Note: the PDK is modified. The flow below ran on IHP SG13G2 with a modified .lib file, in which the cells' delays, pin capacitances and power were randomly rescaled. The results are therefore not those of the original IHP SG13G2. The other PDK files (.lef, .gds, wire RC) are unchanged.

<file path="src/rtl/interval_timer_pkg.sv">
// Shared types and constants for the interval timer controller and its counter core.
// INTERVAL_TIMER_PRESCALER_EN enables the clock-enable prescaler in interval_timer_ctrl.
package interval_timer_pkg;

  localparam int unsigned DEF_W     = 4;
  localparam int unsigned DEF_PRE_W = 8;

  typedef enum logic [1:0] {
    ST_IDLE = 2'd0,
    ST_RUN  = 2'd1,
    ST_HOLD = 2'd2,
    ST_DONE = 2'd3
  } timer_state_e;

  localparam logic MODE_ONESHOT  = 1'b0;
  localparam logic MODE_PERIODIC = 1'b1;

  function automatic logic state_is_busy(input timer_state_e s);
    return (s == ST_RUN) || (s == ST_HOLD);
  endfunction

endpackage

</file>
<file path="src/rtl/timer_counter_core.sv">
// W-bit up-counter datapath: synchronous clear (dominant), increment enable, and a
// terminal-match flag comparing the current count against the supplied limit.
module timer_counter_core
  import interval_timer_pkg::*;
#(
  parameter int unsigned W = DEF_W
) (
  input  logic         clk_i,
  input  logic         rst_ni,
  input  logic         clr_i,
  input  logic         inc_i,
  input  logic [W-1:0] limit_i,
  output logic [W-1:0] count_o,
  output logic         match_o
);

  logic [W-1:0] count_q, count_d;

  always_comb begin
    count_d = count_q;
    if (clr_i) begin
      count_d = '0;
    end else if (inc_i) begin
      count_d = count_q + W'(1);
    end
  end

  always_ff @(posedge clk_i or negedge rst_ni) begin
    if (!rst_ni) begin
      count_q <= '0;
    end else begin
      count_q <= count_d;
    end
  end

  assign count_o = count_q;
  assign match_o = (count_q == limit_i);

endmodule

</file>
<file path="src/rtl/interval_timer_ctrl.sv">
// Interval timer controller: start/stop/pause FSM around timer_counter_core with one-shot
// or periodic mode. Define INTERVAL_TIMER_PRESCALER_EN to add the presc input and prescaler.
module interval_timer_ctrl
  import interval_timer_pkg::*;
#(
  parameter int unsigned W = DEF_W
`ifdef INTERVAL_TIMER_PRESCALER_EN
  ,
  parameter int unsigned PRE_W = DEF_PRE_W
`endif
) (
  input  logic             clk,
  input  logic             res,
  input  logic             cfg_we,
  input  logic [W-1:0]     cfg_limit,
  input  logic             cfg_periodic,
  input  logic             start,
  input  logic             stop,
  input  logic             pause,
`ifdef INTERVAL_TIMER_PRESCALER_EN
  input  logic [PRE_W-1:0] presc,
`endif
  output logic [W-1:0]     count,
  output logic             busy,
  output logic             tick,
  output logic             done
);

  timer_state_e state_q, state_d;
  logic [W-1:0] limit_q, limit_d;
  logic         periodic_q, periodic_d;
  logic         tick_q, tick_d;
  logic         busy_q, busy_d;
  logic         done_q, done_d;

  logic en;
  logic active;     // counting is allowed this edge (prescaler advances)
  logic restart;    // start or stop taken: counter and prescaler return to zero
  logic wrap;       // periodic terminal count
  logic ctr_inc;
  logic ctr_match;

`ifdef INTERVAL_TIMER_PRESCALER_EN
  logic [PRE_W-1:0] presc_cnt_q, presc_cnt_d;

  // Down-counter reloaded from presc only when en fires, so presc is sampled once per period.
  assign en = (presc_cnt_q == '0);

  always_comb begin
    presc_cnt_d = presc_cnt_q;
    if (restart) begin
      presc_cnt_d = '0;
    end else if (active) begin
      presc_cnt_d = en ? presc : presc_cnt_q - PRE_W'(1);
    end
  end

  always_ff @(posedge clk or negedge res) begin
    if (!res) begin
      presc_cnt_q <= '0;
    end else begin
      presc_cnt_q <= presc_cnt_d;
    end
  end
`else
  assign en = 1'b1;
`endif

  always_comb begin
    state_d    = state_q;
    limit_d    = limit_q;
    periodic_d = periodic_q;
    tick_d     = 1'b0;
    active     = 1'b0;
    restart    = 1'b0;
    wrap       = 1'b0;
    ctr_inc    = 1'b0;

    if (stop) begin
      state_d = ST_IDLE;
      restart = 1'b1;
    end else begin
      unique case (state_q)
        ST_IDLE: begin
          if (start) begin
            state_d = ST_RUN;
            restart = 1'b1;
          end else if (cfg_we) begin
            limit_d    = cfg_limit;
            periodic_d = cfg_periodic;
          end
        end
        ST_DONE: begin
          if (start) begin
            state_d = ST_RUN;
            restart = 1'b1;
          end
        end
        ST_RUN, ST_HOLD: begin
          // Leaving HOLD counts on the same edge, so a pause delays by exactly its length.
          if (pause) begin
            state_d = ST_HOLD;
          end else begin
            state_d = ST_RUN;
            active  = 1'b1;
            if (en) begin
              if (ctr_match) begin
                tick_d = 1'b1;
                if (periodic_q == MODE_PERIODIC) begin
                  wrap = 1'b1;
                end else begin
                  state_d = ST_DONE;
                end
              end else begin
                ctr_inc = 1'b1;
              end
            end
          end
        end
        default: state_d = ST_IDLE;
      endcase
    end

    busy_d = state_is_busy(state_d);
    done_d = (state_d == ST_DONE);
  end

  always_ff @(posedge clk or negedge res) begin
    if (!res) begin
      state_q    <= ST_IDLE;
      limit_q    <= '1;
      periodic_q <= MODE_ONESHOT;
      tick_q     <= 1'b0;
      busy_q     <= 1'b0;
      done_q     <= 1'b0;
    end else begin
      state_q    <= state_d;
      limit_q    <= limit_d;
      periodic_q <= periodic_d;
      tick_q     <= tick_d;
      busy_q     <= busy_d;
      done_q     <= done_d;
    end
  end

  timer_counter_core #(
    .W (W)
  ) u_core (
    .clk_i   (clk),
    .rst_ni  (res),
    .clr_i   (restart | wrap),
    .inc_i   (ctr_inc),
    .limit_i (limit_q),
    .count_o (count),
    .match_o (ctr_match)
  );

  assign tick = tick_q;
  assign busy = busy_q;
  assign done = done_q;

endmodule

</file>
<file path="config.mk">
export PLATFORM = ihp-sg13g2
export DESIGN_NAME = interval_timer_ctrl
export DESIGN_NICKNAME = d
export VERILOG_FILES = /design/src/rtl/interval_timer_pkg.sv /design/src/rtl/timer_counter_core.sv /design/src/rtl/interval_timer_ctrl.sv
export SDC_FILE = /design/constraint.sdc
export NUM_CORES = 1
export LEC_CHECK = 0
export BUFFER_PORTS_ARGS = -buffer_cell sg13g2_buf_2
export CAP_MARGIN = 0
export CORE_AREA = 18 18 81 84
export DETAILED_ROUTE_END_ITERATION = 8
export DIE_AREA = 0 0 99 102
export LIB_FILES = /design/modified/sg13g2_stdcell_typ_1p20V_25C.lib
export SYNTH_ARGS = -nofsm -noshare
export SYNTH_HDL_FRONTEND = slang
export SYNTH_SLANG_ARGS = --single-unit
</file>
<file path="constraint.sdc">
create_clock -name clk -period 4.3 [get_ports clk]
set_clock_uncertainty 0.15 [all_clocks]
set_input_delay 0.86 -clock clk [delete_from_list [all_inputs] [get_ports clk]]
set_output_delay 0.86 -clock clk [all_outputs]
set_load 0.005 [all_outputs]
</file>
<file path="ihp-sg13g2_excerpts/config.mk">
# Excerpt of ihp-sg13g2/config.mk
# The design's config.mk overrides what is set with ?=.
export DONT_USE_CELLS += \
sg13g2_lgcp_1 \
sg13g2_sighold \
sg13g2_slgcp_1 \
sg13g2_dfrbp_2
export CORE_MARGIN ?= 17.5
export PLACE_DENSITY ?= 0.65
export MIN_ROUTING_LAYER    ?= Metal2
export MAX_ROUTING_LAYER    ?= Metal5
</file>
<file path="ihp-sg13g2_excerpts/tech.lef">
# Excerpt of ihp-sg13g2/lef/sg13g2_tech.lef
LAYER Metal2
  TYPE ROUTING ;
  DIRECTION VERTICAL ;
  PITCH 0.48 ;
  WIDTH 0.20 ;
END Metal2
LAYER Metal3
  TYPE ROUTING ;
  DIRECTION HORIZONTAL ;
  PITCH 0.42 ;
  WIDTH 0.20 ;
END Metal3
LAYER Metal4
  TYPE ROUTING ;
  DIRECTION VERTICAL ;
  PITCH 0.48 ;
  WIDTH 0.20 ;
END Metal4
LAYER Metal5
  TYPE ROUTING ;
  DIRECTION HORIZONTAL ;
  PITCH 0.42 ;
  WIDTH 0.20 ;
END Metal5
# Excerpt of ihp-sg13g2/lef/sg13g2_stdcell.lef
SITE CoreSite
  CLASS CORE ;
  SIZE 0.48 BY 3.78 ;
END CoreSite
</file>
<file path="ihp-sg13g2_excerpts/setRC.tcl">
# Excerpt of ihp-sg13g2/setRC.tcl
# kohm/um and pF/um, for estimates until the routed wires are extracted.
set_layer_rc -layer Metal2 -resistance 2.53519E-03 -capacitance 1.69121E-04
set_layer_rc -layer Metal3 -resistance 1.54329E-03 -capacitance 1.82832E-04
set_layer_rc -layer Metal4 -resistance 6.31424E-04 -capacitance 1.66454E-04
set_layer_rc -layer Metal5 -resistance 6.84051E-04 -capacitance 8.57431E-05
set_wire_rc -signal -resistance 2.07259E-03 -capacitance 1.73072E-04
set_wire_rc -clock -resistance 2.48603E-03 -capacitance 1.44812E-04
</file>
<file path="ihp-sg13g2_excerpts/modified/cells.lib">
/* modified .lib: these are not the original PDK's values */
/* Excerpt of the modified library that the flow read. It holds, for a selection of cell families,
   the type with the most total area after synthesis of the first run. Some cells of the worst setup
   path after layout of the first run are included. Delay tables are given for some arcs of that
   path, cut to the rows and columns near its slews and loads. Of an arc's conditions, only those
   that set its delay on the path are kept. Further tables are examples, with their first few index
   points only. Everything else is left out. */
/* /design/modified/sg13g2_stdcell_typ_1p20V_25C.lib (modified) */
library (sg13g2_stdcell_typ_1p20V_25C) {
  delay_model : table_lookup;
  capacitive_load_unit (1,pf);
  leakage_power_unit : "1pW";
  time_unit : "1ns";
  voltage_unit : "1V";
  nom_voltage : 1.2;
  power_lut_template (POWER_7x7ds1) {
    variable_1 : input_transition_time;
    variable_2 : total_output_net_capacitance;
  }
  lu_table_template (TIMING_DELAY_7x7ds1) {
    variable_1 : input_net_transition;
    variable_2 : total_output_net_capacitance;
  }
  power_lut_template (passive_POWER_7x1ds1) {
    variable_1 : input_transition_time;
  }
  cell (sg13g2_a221oi_1) {
    area : 14.5152;
    cell_leakage_power : 318.869;
    pin (Y) {
      direction : "output";
      function : "!((A1*A2)+(B1*B2)+C1)";
      max_capacitance : 0.3;
      timing () {
        related_pin : "A2";
        timing_sense : negative_unate;
        timing_type : combinational;
        when : "(A1 * !B1 * !B2 * !C1)";
        cell_fall (TIMING_DELAY_7x7ds1) {
          index_1 ("0.0966, 0.174");
          index_2 ("0.001, 0.0234, 0.039");
          values ( \
            "0.142313, 0.310184, 0.416088", \
            "0.180439, 0.363981, 0.472989" \
          );
        }
      }
      internal_power () {
        related_pin : "C1";
        rise_power (POWER_7x7ds1) {
          index_1 ("0.0186, 0.0966, 0.174");
          index_2 ("0.001, 0.0234");
          values ( \
            "0.00288349, 0.00312526", \
            "0.00277263, 0.00294035", \
            "0.00287677, 0.00294418" \
          );
        }
      }
    }
    pin (A1) {
      direction : "input";
      capacitance : 0.00317421;
    }
    pin (A2) {
      direction : "input";
      capacitance : 0.00321264;
    }
    pin (B1) {
      direction : "input";
      capacitance : 0.00312925;
    }
    pin (B2) {
      direction : "input";
      capacitance : 0.00323203;
    }
    pin (C1) {
      direction : "input";
      capacitance : 0.00305581;
    }
  }
  cell (sg13g2_and2_1) {
    area : 9.072;
    cell_leakage_power : 286.229;
    pin (X) {
      direction : "output";
      function : "(A*B)";
      max_capacitance : 0.3;
    }
    pin (A) {
      direction : "input";
      capacitance : 0.00368671;
    }
    pin (B) {
      direction : "input";
      capacitance : 0.00367737;
    }
  }
  cell (sg13g2_and3_1) {
    area : 12.7008;
    pin (X) {
      direction : "output";
      function : "(A*B*C)";
      max_capacitance : 0.3;
      timing () {
        related_pin : "B";
        timing_sense : positive_unate;
        timing_type : combinational;
        cell_rise (TIMING_DELAY_7x7ds1) {
          index_1 ("0.174, 0.3294");
          index_2 ("0.001, 0.0234, 0.039");
          values ( \
            "0.209002, 0.31566, 0.376271", \
            "0.255542, 0.366464, 0.426937" \
          );
        }
      }
    }
    pin (A) {
      direction : "input";
      capacitance : 0.00367679;
    }
    pin (B) {
      direction : "input";
      capacitance : 0.00364589;
    }
    pin (C) {
      direction : "input";
      capacitance : 0.0036576;
    }
  }
  cell (sg13g2_buf_1) {
    area : 7.2576;
    pin (X) {
      direction : "output";
      function : "A";
      max_capacitance : 0.3;
      timing () {
        related_pin : "A";
        timing_sense : positive_unate;
        timing_type : combinational;
        cell_rise (TIMING_DELAY_7x7ds1) {
          index_1 ("0.174, 0.3294, 0.6408");
          index_2 ("0.001, 0.0234, 0.039");
          values ( \
            "0.181629, 0.298863, 0.3751", \
            "0.232589, 0.354732, 0.430825", \
            "0.301098, 0.435764, 0.511205" \
          );
        }
      }
    }
    pin (A) {
      direction : "input";
      capacitance : 0.00242183;
    }
  }
  cell (sg13g2_buf_8) {
    area : 23.5872;
    cell_leakage_power : 824.301;
    pin (X) {
      direction : "output";
      function : "A";
      max_capacitance : 2.4;
    }
    pin (A) {
      direction : "input";
      capacitance : 0.00916538;
    }
  }
  cell (sg13g2_dfrbpq_1) {
    area : 48.9888;
    cell_leakage_power : 694.302;
    pin (Q) {
      direction : "output";
      function : "IQ";
      max_capacitance : 0.3;
      timing () {
        related_pin : "CLK";
        timing_sense : non_unate;
        timing_type : rising_edge;
        cell_rise (TIMING_DELAY_7x7ds1) {
          index_1 ("0.0966, 0.174");
          index_2 ("0.0234, 0.039");
          values ( \
            "0.472658, 0.551704", \
            "0.519155, 0.598181" \
          );
        }
      }
    }
    pin (CLK) {
      direction : "input";
      capacitance : 0.00296356;
      internal_power () {
        rise_power (passive_POWER_7x1ds1) {
          index_1 ("0.0186, 0.0966, 0.174");
          values ( \
            "0.00817463, 0.00788877, 0.00790831" \
          );
        }
      }
    }
    pin (D) {
      direction : "input";
      capacitance : 0.00151899;
    }
    pin (RESET_B) {
      direction : "input";
      capacitance : 0.00544273;
    }
    ff (IQ,IQN) {
      clear : "RESET_B'";
      clocked_on : "CLK";
      next_state : "D";
    }
  }
  cell (sg13g2_inv_1) {
    area : 5.4432;
    cell_leakage_power : 74.3438;
    pin (Y) {
      direction : "output";
      function : "!(A)";
      max_capacitance : 0.3;
      timing () {
        related_pin : "A";
        timing_sense : negative_unate;
        timing_type : combinational;
        cell_rise (TIMING_DELAY_7x7ds1) {
          index_1 ("0.0186, 0.0966, 0.174");
          index_2 ("0.001, 0.0234, 0.039");
          values ( \
            "0.0255002, 0.105272, 0.15889", \
            "0.0493934, 0.15795, 0.213704", \
            "0.0613295, 0.199677, 0.261934" \
          );
        }
      }
    }
    pin (A) {
      direction : "input";
      capacitance : 0.00301082;
    }
  }
  cell (sg13g2_mux2_1) {
    area : 18.144;
    cell_leakage_power : 369.509;
    pin (X) {
      direction : "output";
      function : "(!S*A0)+(S*A1)";
      max_capacitance : 0.3;
      timing () {
        related_pin : "A0";
        timing_sense : positive_unate;
        timing_type : combinational;
        cell_rise (TIMING_DELAY_7x7ds1) {
          index_1 ("0.0186, 0.0966, 0.174");
          index_2 ("0.001, 0.0234, 0.039");
          values ( \
            "0.145416, 0.275401, 0.357105", \
            "0.210783, 0.34138, 0.423261", \
            "0.255264, 0.387505, 0.46965" \
          );
        }
      }
    }
    pin (A0) {
      direction : "input";
      capacitance : 0.00378155;
    }
    pin (A1) {
      direction : "input";
      capacitance : 0.00392307;
    }
    pin (S) {
      direction : "input";
      capacitance : 0.00686842;
    }
  }
  cell (sg13g2_nand2b_1) {
    area : 9.072;
    cell_leakage_power : 221.223;
    pin (Y) {
      direction : "output";
      function : "!(!A_N*B)";
      max_capacitance : 0.3;
      timing () {
        related_pin : "A_N";
        timing_sense : positive_unate;
        timing_type : combinational;
        cell_rise (TIMING_DELAY_7x7ds1) {
          index_1 ("0.0186, 0.0966");
          index_2 ("0.001, 0.0234");
          values ( \
            "0.0520899, 0.117563", \
            "0.0854411, 0.151485" \
          );
        }
      }
    }
    pin (A_N) {
      direction : "input";
      capacitance : 0.00230945;
    }
    pin (B) {
      direction : "input";
      capacitance : 0.00311613;
    }
  }
  cell (sg13g2_nor2_1) {
    area : 7.2576;
    cell_leakage_power : 95.362;
    pin (Y) {
      direction : "output";
      function : "!(A+B)";
      max_capacitance : 0.3;
    }
    pin (A) {
      direction : "input";
      capacitance : 0.00331434;
    }
    pin (B) {
      direction : "input";
      capacitance : 0.00318178;
    }
  }
  cell (sg13g2_nor4_2) {
    area : 21.7728;
    pin (Y) {
      direction : "output";
      function : "!(A+B+C+D)";
      max_capacitance : 0.6;
      timing () {
        related_pin : "B";
        timing_sense : negative_unate;
        timing_type : combinational;
        cell_rise (TIMING_DELAY_7x7ds1) {
          index_1 ("0.0186, 0.0966");
          index_2 ("0.001, 0.0468");
          values ( \
            "0.173435, 0.621371", \
            "0.214788, 0.66489" \
          );
        }
      }
    }
    pin (A) {
      direction : "input";
      capacitance : 0.00627718;
    }
    pin (B) {
      direction : "input";
      capacitance : 0.0062317;
    }
    pin (C) {
      direction : "input";
      capacitance : 0.00618255;
    }
    pin (D) {
      direction : "input";
      capacitance : 0.00603203;
    }
  }
  cell (sg13g2_o21ai_1) {
    area : 9.072;
    cell_leakage_power : 178.562;
    pin (Y) {
      direction : "output";
      function : "!((A1+A2)*B1)";
      max_capacitance : 0.3;
      timing () {
        related_pin : "A1";
        timing_sense : negative_unate;
        timing_type : combinational;
        cell_rise (TIMING_DELAY_7x7ds1) {
          index_1 ("0.0186, 0.0966, 0.174");
          index_2 ("0.001, 0.0234, 0.039");
          values ( \
            "0.108952, 0.364512, 0.539504", \
            "0.155418, 0.417332, 0.592785", \
            "0.185631, 0.462537, 0.638632" \
          );
        }
      }
    }
    pin (A1) {
      direction : "input";
      capacitance : 0.00360756;
    }
    pin (A2) {
      direction : "input";
      capacitance : 0.00357444;
    }
    pin (B1) {
      direction : "input";
      capacitance : 0.0034343;
    }
  }
  cell (sg13g2_or3_2) {
    area : 14.5152;
    cell_leakage_power : 369.735;
    pin (X) {
      direction : "output";
      function : "(A+B+C)";
      max_capacitance : 0.6;
      timing () {
        related_pin : "A";
        timing_sense : positive_unate;
        timing_type : combinational;
        cell_rise (TIMING_DELAY_7x7ds1) {
          index_1 ("0.0186, 0.0966, 0.174");
          index_2 ("0.001, 0.0468, 0.078");
          values ( \
            "0.0804262, 0.159976, 0.207417", \
            "0.127705, 0.208018, 0.255322", \
            "0.161578, 0.244081, 0.291248" \
          );
        }
      }
    }
    pin (A) {
      direction : "input";
      capacitance : 0.00369754;
    }
    pin (B) {
      direction : "input";
      capacitance : 0.0036058;
    }
    pin (C) {
      direction : "input";
      capacitance : 0.0034273;
    }
  }
  cell (sg13g2_xnor2_1) {
    area : 14.5152;
    cell_leakage_power : 282.412;
    pin (Y) {
      direction : "output";
      function : "!(A^B)";
      max_capacitance : 0.3;
      timing () {
        related_pin : "B";
        timing_sense : non_unate;
        timing_type : combinational;
        cell_fall (TIMING_DELAY_7x7ds1) {
          index_1 ("0.174, 0.3294");
          index_2 ("0.001, 0.0234");
          values ( \
            "0.0849894, 0.208776", \
            "0.105776, 0.26115" \
          );
        }
      }
      internal_power () {
        related_pin : "B";
        rise_power (POWER_7x7ds1) {
          index_1 ("0.0186, 0.0966");
          index_2 ("0.001, 0.0234, 0.039");
          values ( \
            "0.00890922, 0.00887219, 0.00867007", \
            "0.00853157, 0.00870813, 0.00866523" \
          );
        }
      }
    }
    pin (A) {
      direction : "input";
      capacitance : 0.00713967;
    }
    pin (B) {
      direction : "input";
      capacitance : 0.00646215;
    }
  }
}
</file>
# results with the modified .lib
# == Yosys cells after proc, flatten, opt, wreduce, memory -nomap -nowiden ==
# Index checks and enable logic that the tools add are counted.
# Widths: inputs -> output; s select.
# totals
elab_cells,48
regBits,14
out_inout_bits,7
# op_classes
bitwise,3
mux,24
n_addsub,1
reduce_logical,6
eq_ne,7
# op_table
operator,n
$mux 1,16
$mux 2,5
$eq 2x2->1 const B,4
$mux 4,2
$add 4x1->4 const B,1
$eq 2x1->1 const B,2
$eq 4x4->1,1
$pmux 2 s2,1
$reduce_and 4->1,1
$reduce_or 2->1,2
$logic_not 2->1,1
$not 1->1,2
$reduce_bool 2->1,1
$logic_or 1x1->1,1
$or 1x1->1,1

# == Longest topological paths before layout ==
# Gate-level depths: netlist of the first run.
# depth
ltp_word,7
depth_mapped,6

# == Cells and area by module ==
# From an unflattened synthesis of the first run, not the netlist that was laid out.
# unflattened
cells_unflattened,69
area_unflattened_um2,1241.0
# modules_own_cells
mod,area_per_inst_um2,cells_each,instances
interval_timer_ctrl,847.2,49,1
timer_counter_core,393.7,20,1

# == Least setup slack after synthesis of the first run ==
# OpenSTA, ideal clock, no wires.
# synth_timing
kind,input -> register
startpoint,in start
endpoint,reg periodic_q
slack_ns,2.256
path_buffers,1
arrival_ns,1.651
setup_time_ns,0.243
required_ns,3.907
path_stages,4
cell_sequence,nor2_1 > and3_1 > buf_4 > mux2_1
# synth_between
elab_chain_len,2
# synth_rtl
item,line,text
from (decl),interval_timer_ctrl.sv:17,"input logic start,"
$not 1->1 (no source line),-,
$reduce_and 4->1 (no source line),-,
to (signal assigned),interval_timer_ctrl.sv:139,periodic_q <= periodic_d;
to (decl),interval_timer_ctrl.sv:31,"logic periodic_q, periodic_d;"
# Every way passes these cells.
# A chain may end at the register's enable or synchronous reset.

# == Worst setup path after layout of the first run ==
# layout_timing
startpoint,reg u_core.count_q[0] (netlist: u_core.count_o[0])
endpoint,reg u_core.count_q[1] (netlist: u_core.count_o[1])
# layout_between
elab_chain_len,7
# layout_rtl
item,line,text
from (decl),timer_counter_core.sv:17,"logic [W-1:0] count_q, count_d;"
from (signal assigned),timer_counter_core.sv:32,count_q <= count_d;
$eq 4x4->1,timer_counter_core.sv:37,assign match_o = (count_q == limit_i);
$mux 1,interval_timer_ctrl.sv:107,if (ctr_match) begin
$mux 1,interval_timer_ctrl.sv:101,if (pause) begin
$mux 1,interval_timer_ctrl.sv:83,unique case (state_q)
$mux 1,interval_timer_ctrl.sv:79,if (stop) begin
$or 1x1->1,interval_timer_ctrl.sv:151,".clr_i (restart | wrap),"
$mux 4 or $reduce_bool 2->1 (tied branches),-,
# Several ways; a longest one is shown, not always the timed one. The select of a mux whose other input is x is not followed.

# == The excerpt's cells in the synthesized netlist of the first run ==
# synth_cell_usage
cell_type,n,total_area_um2
dfrbpq_1,14,685.8
a221oi_1,6,87.1
xnor2_1,5,72.6
or3_2,4,58.1
nor2_1,7,50.8
o21ai_1,4,36.3
and2_1,3,27.2
nand2b_1,3,27.2
and3_1,2,25.4
buf_8,1,23.6
nor4_2,1,21.8
mux2_1,1,18.1
inv_1,1,5.4
other types (14),26,259.4
all cells,78,1398.9

# == Slew, load and delay along the final worst setup path of the first run ==
# Extracted parasitics: loads include the wires, and delays are computed at the effective capacitance, not at the whole load.
# layout_path_start
kind,register -> register
launch_clk_at_ns,0.3241
# layout_path_arcs
cell_type,arc,edges,input_wire_delay_ns,in_slew_ns,output_load_pF,cell_delay_ns,t_out_ns
dfrbpq_1,CLK to Q,rise to rise,0.0000,0.1323,0.0346,0.5504,0.8745
xnor2_1,B to Y,rise to fall,0.0006,0.2647,0.0068,0.1337,1.0088
nor4_2,B to Y,fall to rise,0.0000,0.0767,0.0212,0.4029,1.4117
buf_1,A to X,rise to rise,0.0002,0.3764,0.0361,0.4284,1.8404
and3_1,B to X,rise to rise,0.0004,0.2691,0.0230,0.3444,2.1851
a221oi_1,A2 to Y,rise to fall,0.0004,0.1494,0.0029,0.1832,2.3688
# layout_capture
arrival_ns,2.3689
required_ns,4.2267
slack_ns,1.8578

# results with the modified .lib
==> impl_metrics.yaml, run 1 <==
run_status:
  status: "completed"
synth:
  synth_top_flop_cell: "dfrbpq_1"
  synth_xor_area_frac: 0.0623
  syn_nets: 89
  synth-compound-area-share: 0.137
  synth_area_leader_cell: "dfrbpq_1"
  syn_area_um2: 1400
  synth_seq_cells: 14
  syn_avg_cell_area_um2: 17.9
  synth_comb_area_leader: "simple AND/OR/NAND/NOR gates"
  yosys_warnings: 1
  yosysSeqAreaShare: 0.490
  synth_cells: 78
  yosys.cell_types.count: 27
  post-synth-top-area-fraction: 0.490
  synth_simple_gate_area_frac: 0.253
  muxShareOfSynthArea: 0.0130
  yosys-top-cells-area: "dfrbpq_1 (49%), a221oi_1 (6.2%), xnor2_1 (5.2%), or3_2 (4.2%), nor2_1 (3.6%)"
routing:
  wl_um: 2220
  drc: 0
  ant_nets: 0
  via_per_inst: 6.06
  drtPass1Iterations: 4
  dr_total_vias: 588
  wl_per_cell_um: 22.8
  drt-initial-drc-count: 41
grt:
  grt_max_degree: 9
  antenna_found_initial: 0
  grt_pass1_wl_um: 3690
  first_global_vias: 625
  grt-ovfl-total: 0
  grtUsageTotal: 0.0337
power:
  power.density_nw_per_um2: 156
  irDropWorstVdd_mv: 1.14
  p_leak_uw: 0.200
  power_uw: 242
timing:
  drv_fanout: 0
  rsz0062_at_grt: "no"
  fin_tns_setup_ns: 0
  hold_ws_ns: 0.507
  maxSlewViolCount: 0
  finalSetupViolations: 0
  min_period_ns: 2.44
  finalHoldViolations: 0
  relSlewSlack: 0.844
  timing.fmax_mhz: 409
  tightest_slew_ns: 0.391
  period_share: 0.568
place:
  io_buffers: 17
  routabilityCongestion: 0.462
  dp_hpwl_um: 1760
critical_path:
  reg2reg_depth: 5
  crit_type: "reg2reg"
  end_kind: "register"
  worst_setup_path_start_kind: "register"
  r2r_slack_ns: 1.86
  cp-startpoint: "u_core.count_o[0]"
  r2r_start: "u_core.count_o[0]"
  required_ns: 4.23
  r2r_end: "u_core.count_o[1]"
  cp.arrival_ns: 2.37
  critPathMaxFanout: 8
clocking:
  post-cts-setup-buffer-count: 0
  clock_latency_ns: 0.33
  cts_tree: "built"
  cts.clk_slew.worst_paths_ns: 0.13
  clock_sinks: 14
  htree_levels: 1
  cts_root_buffer: "buf_2"
  cts_inserted_buffers: 3
  holdBufCountCts: 0
  cts_buffer_depth: 2
  cts_resized: 0
final_layout:
  fin_nets: 110
  final_layout_size_suffix_gt1_frac: 0.258
  syn2layout_area_growth_pct: 10.5
  final_common_cell: "buf_2"
  final_cell_mix: "buf_2 (20), dfrbpq_1 (14), nor2_1 (7), a221oi_1 (6)"
  diodes: 0
die:
  die-area_um2: 10100
  die_x_um: 99
  fp.coreArea_um2: 4010
  nWellTaps: 0
  fp-row-count: 17
  ios: 18
  die_h_um: 102
  start_util: 0.349
worst_hold_path:
  min_from: "limit_q[3]"
  whs_path_depth: 2
  worstHoldPathType: "reg2reg"
  min_to: "limit_q[3]"
flow_run:
  drv_cap: 0
stage by stage:
stage | worst slack [ns] | cell area (um2) | instances | utilization
after detailed placement | 1.80 | 1520 | 94 | 0.379
after global placement | 1.85 | 1520 | 94 | 0.379
after CTS | 1.83 | 1550 | 97 | 0.386
after floorplan | 2.26 | 1400 | 78 | -
final | 1.86 | 1550 | 97 | 0.386
after global routing | 1.62 | 1550 | 97 | 0.386
synthesized netlist by cell type (3+ instances only):
cell and number:
dfrbpq_1 14, nand2b_1 3, or3_2 4, a221oi_1 6
xnor2_1 5, o21ai_1 4, a21oi_1 5, and2_1 3
nor3_1 3, nor2_1 7, nor2b_1 3
worst max path at each step:
stage	to
final	u_core.count_o[1]
after global routing	u_core.count_o[1]
after CTS	u_core.count_o[1]
after detailed placement	periodic_q
after global placement	periodic_q
after floorplan	periodic_q
critical path: stages (launching register included):
cell      delay, ns
dfrbpq_1       0.55
xnor2_1        0.13
nor4_2         0.40
buf_1          0.43
and3_1         0.34
a221oi_1       0.18
cell families after synthesis:
family                    Yosys count
and+or+nand+nor                    35
DFF                                14
buffers and inverters               5
muxes                               1
xor gates and xnor gates            6
AOI/OAI and AO/OA                  17
layer usage:
layer   global-route usage  wire length, um  vias to the layer above
Metal2              0.0945             1280                      245
Metal3              0.0453              892                       10
Metal1                   -                -                      333
Metal4                   0               39                        0
Metal5                   0                0                        -
area by class of cell:
type                            count  area [um2]
Fill cell                         271        2460
Sequential cell                    14         686
Multi-Input combinational cell     59         651
Timing Repair Buffer               20         176
Clock buffer                        3        27.2
Inverter                            1        5.44
state kept, by name, indices dropped and copies added (netlist names):
signal          count
busy                1
u_core.count_o      4
tick                1
periodic_q          1
done                1
state_q             2
limit_q             4
report_power, final:
part           switching [uW]  total [uW]  internal (uW)
clock                    25.6        38.4           12.7
sequential               12.1         157            144
combinational            25.0        46.6           21.5
total                    62.7         242            179
Note: power is estimated with default switching activity, not from simulation.
==> run 2: changes to the inputs <==
Clock period 4.3 ns to 2.4 ns, I/O delays scaled along.
# results with the modified .lib
==> impl_metrics.yaml, run 2 (synthesis gave the netlist of run 1 again) <==
die:
  die_x_um: 99
  fp.coreArea_um2: 4010
  start_util: 0.349
  fp-row-count: 17
  die_h_um: 102
  nWellTaps: 0
  ios: 18
  die-area_um2: 10100
routing:
  wl_per_cell_um: 23.4
  ant_nets: 0
  drtPass1Iterations: 4
  wl_metal2_um: 1360
  dr_total_vias: 642
  via_per_inst: 6.42
  dr_wl_metal4_um: 54
  drt-initial-drc-count: 39
  drc: 0
  wl_metal3_um: 919
  wl_um: 2340
clocking:
  cts_inserted_buffers: 3
  clock_latency_ns: 0.34
  htree_levels: 1
  clock_sinks: 14
  post-cts-setup-buffer-count: 0
  cts_buffer_depth: 2
  cts_tree: "built"
  cts_root_buffer: "buf_2"
  holdBufCountCts: 0
  cts.clk_slew.worst_paths_ns: 0.13
  cts_resized: 0
power:
  p_leak_uw: 0.199
  irDropWorstVdd_mv: 2.12
  power.density_nw_per_um2: 279
final_layout:
  diodes: 0
  syn2layout_area_growth_pct: 12.3
  final_layout_size_suffix_gt1_frac: 0.270
  fin_nets: 113
  multi_input_area_um2: 651
  final_common_cell: "buf_2"
  fill_cells: 259
  seq_area_um2: 686
  final_cell_mix: "buf_2 (22), dfrbpq_1 (14), nor2_1 (7), a221oi_1 (6)"
  stdcell_area_um2: 1570
critical_path:
  cp.arrival_ns: 2.16
  worst_setup_path_start_kind: "register"
  r2r_start: "u_core.count_o[1]"
  cp-startpoint: "u_core.count_o[1]"
  end_kind: "register"
  cpMaxStageDelayCell: "dfrbpq_1"
  required_ns: 2.32
  crit_type: "reg2reg"
  critPathMaxFanout: 6
  crit_path_max_incr_delay_ns: 0.54
  crit_chain: "xnor2_1, nor4_2, buf_2, and3_1, a221oi_1"
timing:
  timing.fmax_mhz: 448
  fin_tns_setup_ns: 0
  finalSetupViolations: 0
  tightest_slew_ns: 0.331
  period_share: 0.930
  finalHoldViolations: 0
  drv_fanout: 0
  hold_ws_ns: 0.203
  fin_ws_ns: 0.168
  min_period_ns: 2.23
  rsz0062_at_grt: "no"
  maxSlewViolCount: 0
  relSlewSlack: 0.868
place:
  routabilityCongestion: 0.454
  dp_hpwl_um: 1920
  io_buffers: 17
  placed_area_um2: 1540
  dp_slack_ns: 0.184
grt:
  grt_pass1_wl_um: 3770
  grt_max_degree: 9
  first_global_vias: 599
  antenna_found_initial: 0
  grtUsageTotal: 0.0344
  grt-ovfl-total: 0
worst_hold_path:
  min_from: "cfg_limit[2]"
  worstHoldPathType: "in2reg"
run_status:
  status: "completed"
flow_run:
  drv_cap: 0
-- run 2: cell types whose count changed in the layout (fill, tap and decap cells not counted) --
cell / delta
buf_1: +1
buf_2: +2
-- run 2: area by class of cell --
cell class                      count  area share
Multi-Input combinational cell     59       0.415
Clock buffer                        3      0.0173
Sequential cell                    14       0.436
Inverter                            1     0.00346
Timing Repair Buffer               23       0.128
-- run 2: layer usage --
metal   share of wire  vias to the layer above  global-route usage
Metal5              0                        -                   0
Metal4          0.023                        0                   0
Metal3           0.39                       16              0.0453
Metal2           0.58                      286              0.0978
Metal1              -                      340                   -
-- run 2: worst paths after layout --
path | endpoint | slack, ns | depth (start not counted)
max | u_core.count_o[2] | 0.17 | 5
max reg2reg | u_core.count_o[2] | 0.17 | 5
min reg2reg | limit_q[2] | 0.51 | 2
min | limit_q[2] | 0.20 | 2
max in group asynchronous | limit_q[1] | 1.25 | 2
min in group asynchronous | u_core.count_o[0] | 0.47 | 1
-- run 2: critical path, delay by kind of cell (launching register included) --
kind                   cells  cell delay, ns
AND/OR/NAND/NOR            2            0.62
flip-flops                 1            0.54
buffers and inverters      1            0.33
AO/OA/AOI/OAI              1            0.20
XOR/XNOR                   1            0.13
-- run 2: through the flow --
step / std cells / util / power (uW)
finish: 100 / 0.392 / 438
global route: 100 / 0.392 / 463
floorplan: 78 / - / 353
CTS: 100 / 0.391 / 441
detailed placement: 97 / 0.385 / 375
global placement: 97 / 0.385 / 372
-- run 2: where the power goes --
part / internal [uW] / switching, uW / total [uW]
sequential: 259 / 20.9 / 280
combinational: 40.9 / 47.8 / 88.7
clock: 22.8 / 46.7 / 69.6
==> run 3: changes to the inputs <==
Settings changed: RECOVER_POWER from default to 100.
# results with the modified .lib
==> impl_metrics.yaml, run 3 (synthesis gave the netlist of run 1 again) <==
timing:
  min_period_ns: 2.23
  drv_fanout: 0
  relSlewSlack: 0.844
  maxSlewViolCount: 0
  period_share: 0.930
  tightest_slew_ns: 0.391
  hold_ws_ns: 0.201
  finalSetupViolations: 0
  rsz0062_at_grt: "no"
  timing.fmax_mhz: 448
  finalHoldViolations: 0
  fin_tns_setup_ns: 0
routing:
  drt-initial-drc-count: 44
  via_per_inst: 6.37
  drc: 0
  dr_total_vias: 637
  wl_per_cell_um: 23.3
  ant_nets: 0
  drtPass1Iterations: 4
  wl_um: 2330
final_layout:
  syn2layout_area_growth_pct: 11.4
  final_cell_mix: "buf_2 (15), dfrbpq_1 (14), buf_1 (11), nor2_1 (7), a221oi_1 (6)"
  fin_util: 0.389
  fin_nets: 113
  fin_cells: 100
  final_layout_size_suffix_gt1_frac: 0.200
  fill_cells: 259
  diodes: 0
  final_common_cell: "buf_2"
clocking:
  post-cts-setup-buffer-count: 0
  clock_sinks: 14
  clock_latency_ns: 0.34
  htree_levels: 1
  cts_inserted_buffers: 3
  cts_tree: "built"
  holdBufCountCts: 0
  cts_root_buffer: "buf_2"
  cts_buffer_depth: 2
  cts.clk_slew.worst_paths_ns: 0.13
run_status:
  status: "completed"
die:
  fp-row-count: 17
  start_util: 0.349
  die_h_um: 102
  ios: 18
  fp.coreArea_um2: 4010
  nWellTaps: 0
  die-area_um2: 10100
  die_x_um: 99
power:
  power.density_nw_per_um2: 280
  power_uw: 437
  irDropWorstVdd_mv: 2.12
  p_leak_uw: 0.200
critical_path:
  crit_path_max_incr_delay_ns: 0.53
  end_kind: "register"
  crit_chain: "xnor2_1, nor4_2, buf_2, and3_1, a221oi_1"
  cpMaxStageDelayCell: "dfrbpq_1"
  crit_type: "reg2reg"
  worst_setup_path_start_kind: "register"
  critPathMaxFanout: 6
  cp.arrival_ns: 2.15
  required_ns: 2.32
place:
  io_buffers: 17
  dp.cells: 97
  dp_hpwl_um: 1920
  routabilityCongestion: 0.454
worst_hold_path:
  worstHoldPathType: "in2reg"
grt:
  grtUsageTotal: 0.0344
  grt_max_degree: 9
  grt_pass1_wl_um: 3770
  antenna_found_initial: 0
  first_global_vias: 599
  grt-ovfl-total: 0
flow_run:
  drv_cap: 0
-- run 3: cell types whose count changed in the layout (fill, tap and decap cells not counted) --
cell	change
buf_1	+7
buf_2	-7
-- run 3: routing by layer --
metal   track usage  share of wire  up-vias  wire, um
Metal5            0              0        -         0
Metal4            0          0.025        0        57
Metal3       0.0453           0.39       18       899
Metal2       0.0978           0.59      279      1370
Metal1            -              -      340         -
-- run 3: worst paths after layout --
check                           depth (start not counted)              start  slack [ns]           endpoint
worst max register to register                          5  u_core.count_o[1]        0.17  u_core.count_o[2]
worst min register to register                          2         limit_q[2]        0.51         limit_q[2]
worst max-delay path                                    5  u_core.count_o[1]        0.17  u_core.count_o[2]
worst min-delay path                                    2       cfg_limit[2]        0.20         limit_q[2]
min in group asynchronous                               1                res        0.69  u_core.count_o[0]
max in group asynchronous                               2                res        0.91         limit_q[1]
-- run 3: report_power, final --
group | switching [uW] | internal [uW]
clock | 46.9 | 22.8
sequential | 20.8 | 259
combinational | 47.7 | 39.9
-- run 3: what timing repair did --
item,4_1_cts,5_1_grt
setup endpoints to repair,0,3
resized for setup,0,1
endpoints found under the hold margin,0,0
-- run 3: layout make-up --
| type | count | area, um2 | area share |
|---|---|---|---|
| repair buffers | 23 | 189 | 0.121 |
| inverters | 1 | 5.44 | 0.00349 |
| multi-input cells | 59 | 651 | 0.418 |
| flip-flops and latches | 14 | 686 | 0.440 |
| clock buffers | 3 | 27.2 | 0.0175 |
-- run 3: worst max-delay path: cells and delay by family (launching register included) --
family | cells | cell delay (ns)
XOR/XNOR | 1 | 0.13
AND/OR/NAND/NOR | 2 | 0.62
flip-flops | 1 | 0.53
AO/OA/AOI/OAI | 1 | 0.20
buffers and inverters | 1 | 0.33
-- run 3: stage by stage --
| stage | setup slack (ns) | instance area, um2 |
|---|---|---|
| after global placement | 0.288 | 1540 |
| after floorplan | 0.447 | 1400 |
| after global routing | 0.0296 | 1560 |
| after detailed placement | 0.184 | 1540 |
| final | 0.169 | 1560 |
| after CTS | 0.130 | 1570 |
